## config.mk

```make
export PLATFORM = ihp-sg13g2
export DESIGN_NAME = mac_arbiter_flat
export DESIGN_NICKNAME = d
export VERILOG_FILES = /design/src/rtl/mac_pkg.sv /design/src/rtl/mac_arbiter_if.sv /design/src/rtl/mul_pipe.sv /design/src/rtl/mac_arbiter.sv /design/src/flat_wrapper.sv
export SDC_FILE = /design/constraint.sdc
export NUM_CORES = 1
export LEC_CHECK = 0
export BUFFER_PORTS_ARGS = -buffer_cell sg13g2_buf_1
export CAP_MARGIN = 10
export CELL_PAD_IN_SITES_DETAIL_PLACEMENT = 1
export CELL_PAD_IN_SITES_GLOBAL_PLACEMENT = 1
export CORE_UTILIZATION = 36
export CTS_CLUSTER_DIAMETER = 60
export DETAILED_ROUTE_END_ITERATION = 16
export PLACE_DENSITY = 0.63
export SLEW_MARGIN = 20
export SYNTH_ARGS = -nofsm -noshare
export SYNTH_HDL_FRONTEND = slang
export SYNTH_HIERARCHICAL = 1
export SYNTH_SLANG_ARGS = --single-unit
```

## constraint.sdc

```tcl
create_clock -name clk -period 7.9 [get_ports clk]
set_input_delay 1.185 -clock clk [delete_from_list [all_inputs] [get_ports clk]]
set_output_delay 1.185 -clock clk [all_outputs]
set_load 0.05 [all_outputs]
```

## src/rtl/mac_pkg.sv

```systemverilog
// Shared constants, types and the round-robin pick helper for the MAC arbiter.
package mac_pkg;
   localparam int MAC_DEFAULT_WIDTH   = 16;
   localparam int MAC_DEFAULT_LATENCY = 3;
   localparam int MAC_DEFAULT_NUM_REQ = 4;
   localparam int MAC_MAX_REQ         = 32;

   typedef logic [$clog2(MAC_DEFAULT_NUM_REQ)-1:0] mac_id_t;

   // Returns the first valid index after 'last' (wrapping), or -1 when none is valid.
   function automatic int rr_pick(input logic [MAC_MAX_REQ-1:0] valid,
                                  input int last,
                                  input int num_req);
      int         pick;
      logic [4:0] idx;
      pick = -1;
      // Walk from far to near so the nearest valid index is the one left standing.
      for (int k = MAC_MAX_REQ; k >= 1; k--) begin
         if (k <= num_req) begin
            idx = 5'((last + k) % num_req);
            if (valid[idx]) pick = int'(idx);
         end
      end
      return pick;
   endfunction
endpackage

```

## src/rtl/mac_arbiter_if.sv

```systemverilog
// Request/response bundle between the effect stages and the shared MAC arbiter.
interface mac_arbiter_if
   import mac_pkg::*;
#(
   parameter int NUM_REQ    = MAC_DEFAULT_NUM_REQ,
   parameter int DATA_WIDTH = MAC_DEFAULT_WIDTH
);
   localparam int ID_WIDTH = $clog2(NUM_REQ);

   logic [NUM_REQ-1:0]            req_valid;
   logic [NUM_REQ-1:0]            req_ready;
   logic [NUM_REQ*DATA_WIDTH-1:0] req_a;
   logic [NUM_REQ*DATA_WIDTH-1:0] req_b;
   logic                          resp_valid;
   logic [ID_WIDTH-1:0]           resp_id;
   logic [DATA_WIDTH-1:0]         resp_data;
   logic                          busy;

   modport master (
      output req_valid, req_a, req_b,
      input  req_ready, resp_valid, resp_id, resp_data, busy
   );

   modport slave (
      input  req_valid, req_a, req_b,
      output req_ready, resp_valid, resp_id, resp_data, busy
   );
endinterface

```

## src/rtl/mul_pipe.sv

```systemverilog
// Fixed-latency signed Q1.(W-1) multiplier with valid/ID shift register.
// Define CRUSH_MAC_SATURATE_EN to clamp the min*min product to max positive.
module mul_pipe
   import mac_pkg::*;
#(
   parameter int DATA_WIDTH = MAC_DEFAULT_WIDTH,
   parameter int LATENCY    = MAC_DEFAULT_LATENCY,
   parameter int ID_WIDTH   = 2
) (
   input  logic                         clk,
   input  logic                         srst,
   input  logic                         in_valid,
   input  logic signed [DATA_WIDTH-1:0] a,
   input  logic signed [DATA_WIDTH-1:0] b,
   input  logic [ID_WIDTH-1:0]          in_id,
   output logic                         out_valid,
   output logic [DATA_WIDTH-1:0]        product,
   output logic [ID_WIDTH-1:0]          out_id,
   output logic                         busy
);
   logic signed [2*DATA_WIDTH-1:0] full_prod;
   logic [DATA_WIDTH-1:0]          prod_next;
   logic                           unused_prod_bits;

   logic [LATENCY-1:0]    valid_reg;
   logic [ID_WIDTH-1:0]   id_reg   [LATENCY];
   logic [DATA_WIDTH-1:0] data_reg [LATENCY];

   // Keeping bits [2W-2:W-1] is an arithmetic shift by W-1 with floor truncation.
   always_comb begin
      full_prod = a * b;
      prod_next = full_prod[2*DATA_WIDTH-2:DATA_WIDTH-1];
`ifdef CRUSH_MAC_SATURATE_EN
      if (a == {1'b1, {(DATA_WIDTH-1){1'b0}}} && b == {1'b1, {(DATA_WIDTH-1){1'b0}}})
         prod_next = {1'b0, {(DATA_WIDTH-1){1'b1}}};
`endif
   end

   assign unused_prod_bits = ^{full_prod[2*DATA_WIDTH-1], full_prod[DATA_WIDTH-2:0]};

   // Payload only advances alongside a valid bit, so the last result holds between pulses.
   always_ff @(posedge clk) begin
      if (srst) begin
         valid_reg <= '0;
         for (int k = 0; k < LATENCY; k++) begin
            id_reg[k]   <= '0;
            data_reg[k] <= '0;
         end
      end else begin
         valid_reg[0] <= in_valid;
         if (in_valid) begin
            id_reg[0]   <= in_id;
            data_reg[0] <= prod_next;
         end
         for (int k = 1; k < LATENCY; k++) begin
            valid_reg[k] <= valid_reg[k-1];
            if (valid_reg[k-1]) begin
               id_reg[k]   <= id_reg[k-1];
               data_reg[k] <= data_reg[k-1];
            end
         end
      end
   end

   assign out_valid = valid_reg[LATENCY-1];
   assign out_id    = id_reg[LATENCY-1];
   assign product   = data_reg[LATENCY-1];
   assign busy      = |valid_reg;
endmodule

```

## src/rtl/mac_arbiter.sv

```systemverilog
// Round-robin arbiter sharing one pipelined signed multiplier among NUM_REQ requesters.
// Optional min*min saturation is enabled by defining CRUSH_MAC_SATURATE_EN.
module mac_arbiter
   import mac_pkg::*;
#(
   parameter int NUM_REQ    = MAC_DEFAULT_NUM_REQ,
   parameter int DATA_WIDTH = MAC_DEFAULT_WIDTH,
   parameter int LATENCY    = MAC_DEFAULT_LATENCY
) (
   input  logic          clk,
   input  logic          reset,
   mac_arbiter_if.slave  bus
);
   localparam int ID_WIDTH = $clog2(NUM_REQ);

   logic [ID_WIDTH-1:0]    last_grant_reg;
   logic [ID_WIDTH-1:0]    last_grant_next;
   logic [ID_WIDTH-1:0]    grant_id;
   logic                   grant_any;
   logic [MAC_MAX_REQ-1:0] valid_ext;
   int                     pick;
   logic                   unused_pick_bits;
   logic [DATA_WIDTH-1:0]  a_arr [NUM_REQ];
   logic [DATA_WIDTH-1:0]  b_arr [NUM_REQ];

   generate
      for (genvar gi = 0; gi < NUM_REQ; gi++) begin : g_unpack
         assign a_arr[gi] = bus.req_a[gi*DATA_WIDTH +: DATA_WIDTH];
         assign b_arr[gi] = bus.req_b[gi*DATA_WIDTH +: DATA_WIDTH];
      end
   endgenerate

   always_comb begin
      valid_ext                = '0;
      valid_ext[NUM_REQ-1:0]   = bus.req_valid;
      pick                     = rr_pick(valid_ext, int'(last_grant_reg), NUM_REQ);
      grant_any                = (pick >= 0) && !reset;
      grant_id                 = grant_any ? pick[ID_WIDTH-1:0] : '0;
      bus.req_ready            = '0;
      if (grant_any) bus.req_ready[grant_id] = 1'b1;
      last_grant_next          = grant_any ? grant_id : last_grant_reg;
   end

   assign unused_pick_bits = ^pick[31:ID_WIDTH];

   // Pointer at NUM_REQ-1 makes requester 0 the first candidate out of reset.
   always_ff @(posedge clk) begin
      if (reset) last_grant_reg <= ID_WIDTH'(NUM_REQ - 1);
      else       last_grant_reg <= last_grant_next;
   end

   mul_pipe #(
      .DATA_WIDTH (DATA_WIDTH),
      .LATENCY    (LATENCY),
      .ID_WIDTH   (ID_WIDTH)
   ) u_mul_pipe (
      .clk       (clk),
      .srst      (reset),
      .in_valid  (grant_any),
      .a         (a_arr[grant_id]),
      .b         (b_arr[grant_id]),
      .in_id     (grant_id),
      .out_valid (bus.resp_valid),
      .product   (bus.resp_data),
      .out_id    (bus.resp_id),
      .busy      (bus.busy)
   );
endmodule

```

## src/flat_wrapper.sv

```systemverilog
// flat-port wrapper written by rule: the top's interface ports become plain ports
module mac_arbiter_flat import mac_pkg::*;
#(
   parameter int NUM_REQ    = MAC_DEFAULT_NUM_REQ,
   parameter int DATA_WIDTH = MAC_DEFAULT_WIDTH,
   parameter int LATENCY    = MAC_DEFAULT_LATENCY
)
  (clk, reset, bus_req_valid, bus_req_a, bus_req_b, bus_req_ready, bus_resp_valid, bus_resp_id, bus_resp_data, bus_busy);
  mac_arbiter_if #(.NUM_REQ(NUM_REQ), .DATA_WIDTH(DATA_WIDTH)) bus_i ();
  input  logic clk;
  input  logic reset;
  input wire logic [$bits(bus_i.req_valid)-1:0] bus_req_valid;
  input wire logic [$bits(bus_i.req_a)-1:0] bus_req_a;
  input wire logic [$bits(bus_i.req_b)-1:0] bus_req_b;
  output wire logic [$bits(bus_i.req_ready)-1:0] bus_req_ready;
  output wire logic [$bits(bus_i.resp_valid)-1:0] bus_resp_valid;
  output wire logic [$bits(bus_i.resp_id)-1:0] bus_resp_id;
  output wire logic [$bits(bus_i.resp_data)-1:0] bus_resp_data;
  output wire logic [$bits(bus_i.busy)-1:0] bus_busy;
  assign bus_i.req_valid = bus_req_valid;
  assign bus_i.req_a = bus_req_a;
  assign bus_i.req_b = bus_req_b;
  assign bus_req_ready = bus_i.req_ready;
  assign bus_resp_valid = bus_i.resp_valid;
  assign bus_resp_id = bus_i.resp_id;
  assign bus_resp_data = bus_i.resp_data;
  assign bus_busy = bus_i.busy;
  mac_arbiter #(.NUM_REQ(NUM_REQ), .DATA_WIDTH(DATA_WIDTH), .LATENCY(LATENCY)) u_core (.clk(clk), .reset(reset), .bus(bus_i));
endmodule
```

==> results of run 1 <==
==> per-stage QoR <==
step	cells	worst slack, ns	area, um^2	hold slack (ns)	util, %
6_report	2881	0.9105	30740	0.2911	37.09
4_1_cts	2881	0.8654	30740	0.2832	37.09
3_5_place_dp	2859	0.6492	29940	0.2873	36.13
5_1_grt	2881	0.3993	30740	0.2858	37.09
3_3_place_gp	2859	0.8259	29940	0.2808	36.13
2_1_floorplan	2776	2.447	30510	0.2662	-
==> cells in the final DEF, fill, tap and decap left out, types with 3 or more instances in the layout <==
| cell type | Yosys | layout |
|---|---|---|
| nand2_1 | 449 | 449 |
| xnor2_1 | 392 | 392 |
| buf_1 | 139 | 341 |
| o21ai_1 | 261 | 261 |
| a21oi_1 | 228 | 228 |
| nor2_1 | 166 | 166 |
| xor2_1 | 117 | 117 |
| nand2b_1 | 105 | 105 |
| inv_1 | 87 | 92 |
| and2_1 | 79 | 79 |
| or2_1 | 72 | 72 |
| nand3_1 | 65 | 65 |
| dfrbpq_1 | 59 | 59 |
| tiehi | 2 | 59 |
| nor2b_1 | 51 | 51 |
| a22oi_1 | 49 | 49 |
| a21o_1 | 46 | 46 |
| and3_1 | 42 | 42 |
| nand4_1 | 31 | 31 |
| a221oi_1 | 26 | 26 |
| nor3_1 | 25 | 25 |
| nand2_2 | 24 | 24 |
| buf_16 | 7 | 17 |
| or3_1 | 16 | 16 |
| nor4_1 | 14 | 14 |
| mux2_1 | 11 | 11 |
| and4_1 | 8 | 8 |
| nand3b_1 | 8 | 8 |
| buf_2 | 46 | 6 |
| a21oi_2 | 5 | 5 |
| nor2b_2 | 4 | 4 |
| or4_1 | 4 | 4 |
| nor4_2 | 3 | 3 |
==> cell type report <==
type / instances / share of cell area (%)
clock inverter: 5 / 0.08854
tie: 59 / 1.393
multi-input combinational: 2307 / 76.84
clock buffer: 17 / 2.509
sequential: 59 / 9.403
timing repair buffer: 347 / 8.229
inverter: 87 / 1.541
==> worst max-delay path, delay by kind of cell <==
kind	cells	cell delay [ns]
buffers and inverters	3	0.69
AOI/OAI and AO/OA	10	1.97
xor gates and xnor gates	7	1.53
and+or+nand+nor	11	1.68
==> kinds of logic after synthesis <==
family,after synthesis,share of synthesized area (%)
buf+inv,351,11.87
mux,11,0.6633
flops,59,9.605
simple gates,1171,33.27
xor+xnor,509,24.55
compound gates,616,19.99
other cells,2,0.04824
==> routing by layer <==
metal	vias to the layer above	part of all wire, %	track usage [%]
Metal1	9176	-	-
Metal2	8041	57	23.76
Metal3	275	41	13.31
Metal4	6	2.3	0.02814
Metal5	-	0.22	0.06466
==> how the worst max path moves through the flow <==
| stage | startpoint | to | slack [ns] | cells after the start |
|---|---|---|---|---|
| final | bus_req_valid[3] | u_core/u_mul_pipe/data_reg[0][13] | 0.91 | 31 |
| after global routing | bus_req_valid[3] | u_core/u_mul_pipe/data_reg[0][13] | 0.40 | 31 |
| after CTS | bus_req_valid[3] | u_core/u_mul_pipe/data_reg[0][13] | 0.87 | 31 |
| after detailed placement | bus_req_valid[3] | u_core/u_mul_pipe/data_reg[0][13] | 0.65 | 34 |
| after global placement | bus_req_valid[3] | u_core/u_mul_pipe/data_reg[0][13] | 0.83 | 31 |
| after floorplan | bus_req_valid[3] | u_core/u_mul_pipe/data_reg[0][13] | 2.45 | 34 |
==> cells in the mapped netlist, drive strengths merged <==
cell type	number
nand2b	105
tiehi	2
nor3	26
and2	80
or2	72
nor2b	55
or3	16
nor4	17
mux2	11
a22oi	49
xnor2	392
a221oi	26
nand4	31
nor2	167
buf	264
a21oi	233
and4	9
nand3b	8
nand3	65
inv	87
dfrbpq	59
and3	43
o21ai	261
nand2	473
or4	4
xor2	117
a21o	47
==> impl_metrics.json, run 1 <==
{
  "outcome": "finished with violations",
  "violations": "max-fanout violations",
  "clockRootBuffer": "buf_16",
  "io_buffers": 157,
  "yosysUniqueCellTypes": 41,
  "syn_avg_cell_area_um2": 11.07,
  "nFillCells": 6623,
  "synth_cells": 2719,
  "cap_violations": 0,
  "critPathMaxFanout": 8,
  "synthesis.area_um2": 30090,
  "vias": 17500,
  "via_per_inst": 6.074,
  "clock_latency_ns": 0.22,
  "drv_slew": 0,
  "hold_class": "flip-flop to flip-flop",
  "cts_max_level": 4,
  "well_tap_count": 0,
  "multi_input_area_um2": 23620,
  "max_stage_delay_ns": 0.63,
  "setup_violations": 0,
  "dieArea_um2": 105100,
  "critPathSlowestCell": "a221oi_1",
  "r2r_setup_slack_ns": 1.73,
  "grt_pass1_wl_um": 117300,
  "wl_per_cell_um": 25.85,
  "gp_congestion": 0.5251,
  "dp_hpwl_um": 64880,
  "dr.pass1.iters": 5,
  "timing.rr.start": "u_core/last_grant_reg[1]",
  "criticalPathCategory": "input pin to flip-flop",
  "drt_wl_total_um": 74470,
  "synth-warning-count": 7,
  "hp-start": "u_core/u_mul_pipe/data_reg[0][1]",
  "route.metal4.wl_um": 1682,
  "r2r_cells": 30,
  "cts_buffers": 17,
  "cp-end-kind": "flip-flop",
  "insertedDiodeCount": 0,
  "drc_errors": 0,
  "postCtsSetupBuffers": 0,
  "die_h_um": 324.1,
  "grt.total_usage_pct": 9.030,
  "die_w_um": 324.1,
  "cts_buffer_depth": 2,
  "drive_above_1_share_pct": 2.256,
  "max_slew.worst_pin.slew_ns": 0.7533,
  "cts_hold_buffers": 0,
  "cts.repair.resized": 0,
  "rows": 76,
  "cts.clk_slew.worst_paths_ns": 0.02,
  "crit_arrival_ns": 7.09,
  "drv_fanout": 1,
  "wl_metal2_um": 42440,
  "fin_nets": 3012,
  "layout_min_cycle_time_ns": 6.990,
  "ys_seq_elements": 59,
  "ys_seq_area_share_pct": 9.605,
  "clock-sinks": 59,
  "finalClockSkew_ns": 0.01890,
  "crit_path_start_kind": "input pin",
  "area_growth_pct": 2.141,
  "hold_viol_final": 0,
  "hold_depth": 2,
  "design.core.area_um2": 82870,
  "top_level_ports": 158,
  "netlist_top_cells_area": "xnor2_1 19%, nand2_1 11%, dfrbpq_1 9.6%, o21ai_1 7.9%, a21oi_1 6.9%",
  "yosysTopAreaCell": "xnor2_1",
  "tns_ns": 0,
  "antenna_found_initial": 0,
  "grt_max_degree": 17,
  "fin_crit_sh_pct": 88.47,
  "drt_iter0_markers": 917,
  "grt_pass1_vias": 18010,
  "ant_nets": 0,
  "tritoncts": "built",
  "worstHoldEndpoint": "u_core/u_mul_pipe/data_reg[0][17]",
  "r2r-end": "u_core/u_mul_pipe/data_reg[0][13]",
  "overflow": 0,
  "cp.required_ns": 8.00,
  "max_freq_mhz": 143.1,
  "synth_top_area_share_pct": 18.91,
  "start_util_pct": 36.31,
  "metal3_length_um": 30180,
  "rsz0062_at_grt": "false",
  "seqCellArea_um2": 2890,
  "largest_reg_flops": 48,
  "max_slew_margin_pct": 69.96
}
Power of run 1 is not shown: default switching activity piles up to over one toggle a cycle in this logic, so the estimate is an artifact.
==> run 2: changes to the inputs <==
CORE_UTILIZATION = 52   (was 36)
PLACE_DENSITY = 0.87   (was 0.63)
==> run 2 against run 1 <==
  * Worst hold slack improved by 0.0043 ns
  * Largest cell class unchanged
  * The flow still finishes with violations (max-fanout violations)
  * Cell area fell by 0.25%
  * Clock-buffer cell count did not move
  * Via count is 3.9% higher
==> impl_metrics.json, run 2 (synthesized netlist as in run 1, its figures left out) <==
{
  "outcome": "finished with violations",
  "violations": "max-fanout violations",
  "dp_hpwl_um": 62550,
  "clock-sinks": 59,
  "critPathSlowestCell": "a221oi_1",
  "via_per_inst": 6.324,
  "cp-end-kind": "flip-flop",
  "die_w_um": 275.6,
  "grt_pass1_wl_um": 116600,
  "drc_errors": 0,
  "multi_input_area_um2": 23620,
  "final_common_cell": "nand2_1",
  "well_tap_count": 0,
  "fin_crit_sh_pct": 89.79,
  "cp.required_ns": 8.06,
  "nFillCells": 4649,
  "insertedDiodeCount": 0,
  "gp_congestion": 0.5721,
  "r2r_cells": 33,
  "overflow": 0,
  "crit_path_start_kind": "input pin",
  "rows": 63,
  "grt_max_degree": 17,
  "drive_above_1_share_pct": 2.192,
  "dieArea_um2": 75940,
  "cts_max_level": 4,
  "cap_violations": 0,
  "grt_pass1_vias": 17870,
  "io_buffers": 157,
  "vias": 18180,
  "hold_depth": 2,
  "clockRootBuffer": "buf_8",
  "grt.total_usage_pct": 12.39,
  "tritoncts": "built",
  "finalClockSkew_ns": 0.01630,
  "crit_arrival_ns": 7.25,
  "drv_fanout": 1,
  "drt_iter0_markers": 1229,
  "postCtsSetupBuffers": 0,
  "critPathMaxFanout": 8,
  "setup_violations": 0,
  "max_freq_mhz": 141.0,
  "start_util_pct": 52.65,
  "dr.pass1.iters": 4,
  "clock_latency_ns": 0.30,
  "antenna_found_initial": 0,
  "ant_nets": 0,
  "hold_class": "flip-flop to flip-flop",
  "max_stage_delay_ns": 0.54,
  "max_slew_margin_pct": 66.20,
  "area_growth_pct": 1.887,
  "drt_wl_total_um": 73900,
  "cts_buffer_depth": 2,
  "dpl_cell_area_um2": 29890,
  "cts.clk_slew.worst_paths_ns": 0.03,
  "rsz0062_at_grt": "false",
  "fin_nets": 3005,
  "seqCellArea_um2": 2890,
  "layout_common_cells": "449 x nand2_1, 392 x xnor2_1, 336 x buf_1, 261 x o21ai_1, 228 x a21oi_1",
  "postLayoutCellArea_um2": 30660,
  "hold_viol_final": 0,
  "place_ws_ns": 0.6071,
  "criticalPathCategory": "input pin to flip-flop",
  "wl_per_cell_um": 25.71,
  "drv_slew": 0,
  "cts.repair.resized": 0,
  "layout_min_cycle_time_ns": 7.093,
  "setup_ws_ns": 0.8068,
  "die_h_um": 275.6,
  "max_slew.worst_pin.slew_ns": 0.8474,
  "largest_reg_flops": 48,
  "cts_hold_buffers": 0,
  "tns_ns": 0,
  "top_level_ports": 158,
  "cts_buffers": 17,
  "design.core.area_um2": 57150
}
## run 2: cell types whose count changed in the layout (fill, tap and decap cells not counted)
| cell | before | now |
|---|---|---|
| buf_1 | 341 | 336 |
| buf_8 | 0 | 1 |
| buf_16 | 17 | 16 |
| buf_2 | 6 | 4 |
## run 2: worst max-delay path: cells and delay by family
kind / cells / cell delay [ns]
compound gates: 11 / 2.05
xor+xnor: 8 / 1.59
simple gates: 10 / 1.49
buf+inv: 5 / 0.92
## run 2: layout make-up
type	count	area share, %
clock buffers	17	2.444
clock inverters	5	0.08876
inverters	87	1.544
multi-input cells	2307	77.03
flip-flops and latches	59	9.427
tie cells	59	1.397
repair buffers	340	8.071
## run 2: path summary, 6_finish.rpt
| path | start | endpoint | slack [ns] |
|---|---|---|---|
| setup / recovery | bus_req_valid[3] | u_core/u_mul_pipe/data_reg[0][13] | 0.81 |
| hold / removal | u_core/u_mul_pipe/data_reg[0][24] | u_core/u_mul_pipe/data_reg[0][40] | 0.30 |
| setup reg to reg | u_core/last_grant_reg[1] | u_core/u_mul_pipe/data_reg[0][13] | 1.55 |
| hold reg to reg | u_core/u_mul_pipe/data_reg[0][24] | u_core/u_mul_pipe/data_reg[0][40] | 0.30 |
## run 2: layer usage
layer | global-route usage [%] | vias up | routed length (um) | part of all wire [%]
Metal3 | 16.60 | 559 | 27850 | 38
Metal4 | 0.2597 | 2 | 3387 | 4.6
Metal1 | - | 9166 | - | -
Metal5 | 0 | - | 1 | 0.0014
Metal2 | 34.64 | 8448 | 42650 | 58
## run 2: metrics by stage
step	hold WS (ns)	instances	utilization, %
floorplan	0.2662	2776	-
global placement	0.2824	2852	52.29
detailed placement	0.2869	2852	52.29
CTS	0.2722	2874	53.65
global route	0.2904	2874	53.65
finish	0.2954	2874	53.65
Power of run 2 is left out for the same reason.
==> run 3: changes to the inputs <==
BUFFER_PORTS_ARGS = not set   (was -buffer_cell sg13g2_buf_1)
CORE_UTILIZATION = 55   (was 52)
DONT_BUFFER_PORTS = 1   (was not set)
==> run 3 against run 2 <==
  * The run still ends with max-fanout violations unresolved
  * Worst hold slack got worse by 0.0054 ns
  * Critical path type unchanged
  * Maximum frequency down 1.6%
  * Clock skew shrank 0.0028 ns
  * Global-route usage increased by 0.74 points
  * Worst setup slack worse by 0.11 ns
  * Non-clock buffer count down 166
  * Sequential cell count stayed put
  * Via count down 0.96%
  * Critical endpoint unchanged
==> impl_metrics.json, run 3 (synthesized netlist as in run 1, its figures left out) <==
{
  "max_stage_delay_ns": 0.65,
  "via_per_inst": 6.647,
  "setup_violations": 0,
  "grt.total_usage_pct": 13.13,
  "layout_min_cycle_time_ns": 7.206,
  "wl_per_cell_um": 27.41,
  "cp.required_ns": 8.08,
  "drt_wl_total_um": 74230,
  "vias": 18000,
  "fin_nets": 2839,
  "crit_top_cell": "o21ai_1",
  "timing.rr.start": "u_core/last_grant_reg[1]",
  "start_util_pct": 55.95,
  "cts_buffer_depth": 2,
  "final_common_cell": "nand2_1",
  "nFillCells": 4320,
  "cap_violations": 0,
  "cp-end-kind": "flip-flop",
  "max_slew.worst_pin.slew_ns": 0.8094,
  "gp_congestion": 0.5600,
  "cts_buffers": 17,
  "top_level_ports": 158,
  "route.metal4.wl_um": 5315,
  "violations": "max-fanout violations",
  "rsz0062_at_grt": "false",
  "place_ws_ns": 0.5569,
  "ant_nets": 0,
  "cts_max_level": 4,
  "drv_slew": 0,
  "dp_hpwl_um": 61630,
  "grt_pass1_wl_um": 116600,
  "cts.clk_slew.worst_paths_ns": 0.03,
  "r2r_cells": 35,
  "well_tap_count": 0,
  "hp-start": "u_core/u_mul_pipe/data_reg[0][21]",
  "max_slew_margin_pct": 67.72,
  "clockRootBuffer": "buf_8",
  "r2r-end": "u_core/u_mul_pipe/data_reg[0][13]",
  "setup_ws_ns": 0.6936,
  "outcome": "finished with violations",
  "hold_viol_final": 0,
  "cts_hold_buffers": 0,
  "rows": 61,
  "dr.pass1.iters": 5,
  "drv_fanout": 1,
  "drc_errors": 0,
  "startpoint": "bus_req_valid[2]",
  "metal3_length_um": 27960,
  "area_growth_pct": -2.122,
  "hold_depth": 2,
  "grt_max_degree": 61,
  "critPathMaxFanout": 8,
  "die_w_um": 268.9,
  "fin_crit_sh_pct": 91.22,
  "die_h_um": 268.9,
  "largest_reg_flops": 48,
  "criticalPathCategory": "input pin to flip-flop",
  "layout_common_cells": "449 x nand2_1, 392 x xnor2_1, 261 x o21ai_1, 228 x a21oi_1, 171 x buf_1",
  "wl_metal2_um": 40900,
  "grt_pass1_vias": 17610,
  "cts.repair.resized": 0,
  "overflow": 0,
  "dieArea_um2": 72320,
  "clock-sinks": 59,
  "critPathSlowestCell": "a221oi_1",
  "postLayoutCellArea_um2": 29460,
  "tritoncts": "built",
  "crit_path_start_kind": "input pin",
  "drive_above_1_share_pct": 2.290,
  "r2r_setup_slack_ns": 1.36,
  "io_buffers": 0,
  "design.core.area_um2": 53790,
  "antenna_found_initial": 0,
  "worstHoldEndpoint": "u_core/u_mul_pipe/data_reg[0][37]",
  "finalClockSkew_ns": 0.01351,
  "max_freq_mhz": 138.8,
  "dpl_cell_area_um2": 28680,
  "hold_slack_ns": 0.2900,
  "crit_arrival_ns": 7.38,
  "postCtsSetupBuffers": 0,
  "clock_latency_ns": 0.30,
  "tns_ns": 0,
  "hold_class": "flip-flop to flip-flop",
  "insertedDiodeCount": 0,
  "drt_iter0_markers": 1305
}
## run 3: changes by cell type in the layout (fill, tap and decap cells not counted), sizes merged
cell,previous run,this run
buf,357,191
## run 3: worst max path at each step
stage	endpoint	slack, ns	cells after the start
final	u_core/u_mul_pipe/data_reg[0][13]	0.69	33
after global placement	u_core/u_mul_pipe/data_reg[0][13]	0.88	35
after detailed placement	u_core/u_mul_pipe/data_reg[0][13]	0.56	35
after CTS	u_core/u_mul_pipe/data_reg[0][13]	0.85	35
after global routing	u_core/u_mul_pipe/data_reg[0][13]	0.25	33
after floorplan	u_core/u_mul_pipe/data_reg[0][13]	2.45	34
## run 3: routing by layer
metal | share of wire (%) | GRT usage (%) | vias to the layer above
Metal2 | 55 | 36.23 | 8394
Metal5 | 0.063 | 0 | -
Metal3 | 38 | 17.55 | 769
Metal4 | 7.2 | 0.8194 | 8
Metal1 | - | - | 8829
## run 3: cell type report
type / count / area [um^2] / share of cell area (%)
clock buffers: 17 / 749.3 / 2.544
inverters: 87 / 473.6 / 1.608
clock inverters: 5 / 27.22 / 0.09240
tie cells: 59 / 428.2 / 1.454
multi-input cells: 2307 / 23620 / 80.18
flip-flops and latches: 59 / 2890 / 9.813
repair buffers: 174 / 1268 / 4.306
## run 3: metrics by stage
step,instances,utilization [%]
finish,2708,54.76
detailed placement,2686,53.32
floorplan,2776,-
global route,2708,54.76
global placement,2686,53.32
CTS,2708,54.76
## run 3: critical path, delay by kind of cell
| family | cells | cell delay (ns) |
|---|---|---|
| AOI/OAI and AO/OA | 15 | 3.01 |
| and+or+nand+nor | 10 | 1.67 |
| buffers and inverters | 4 | 0.90 |
| xor gates and xnor gates | 4 | 0.64 |
Power of run 3 is left out for the same reason.
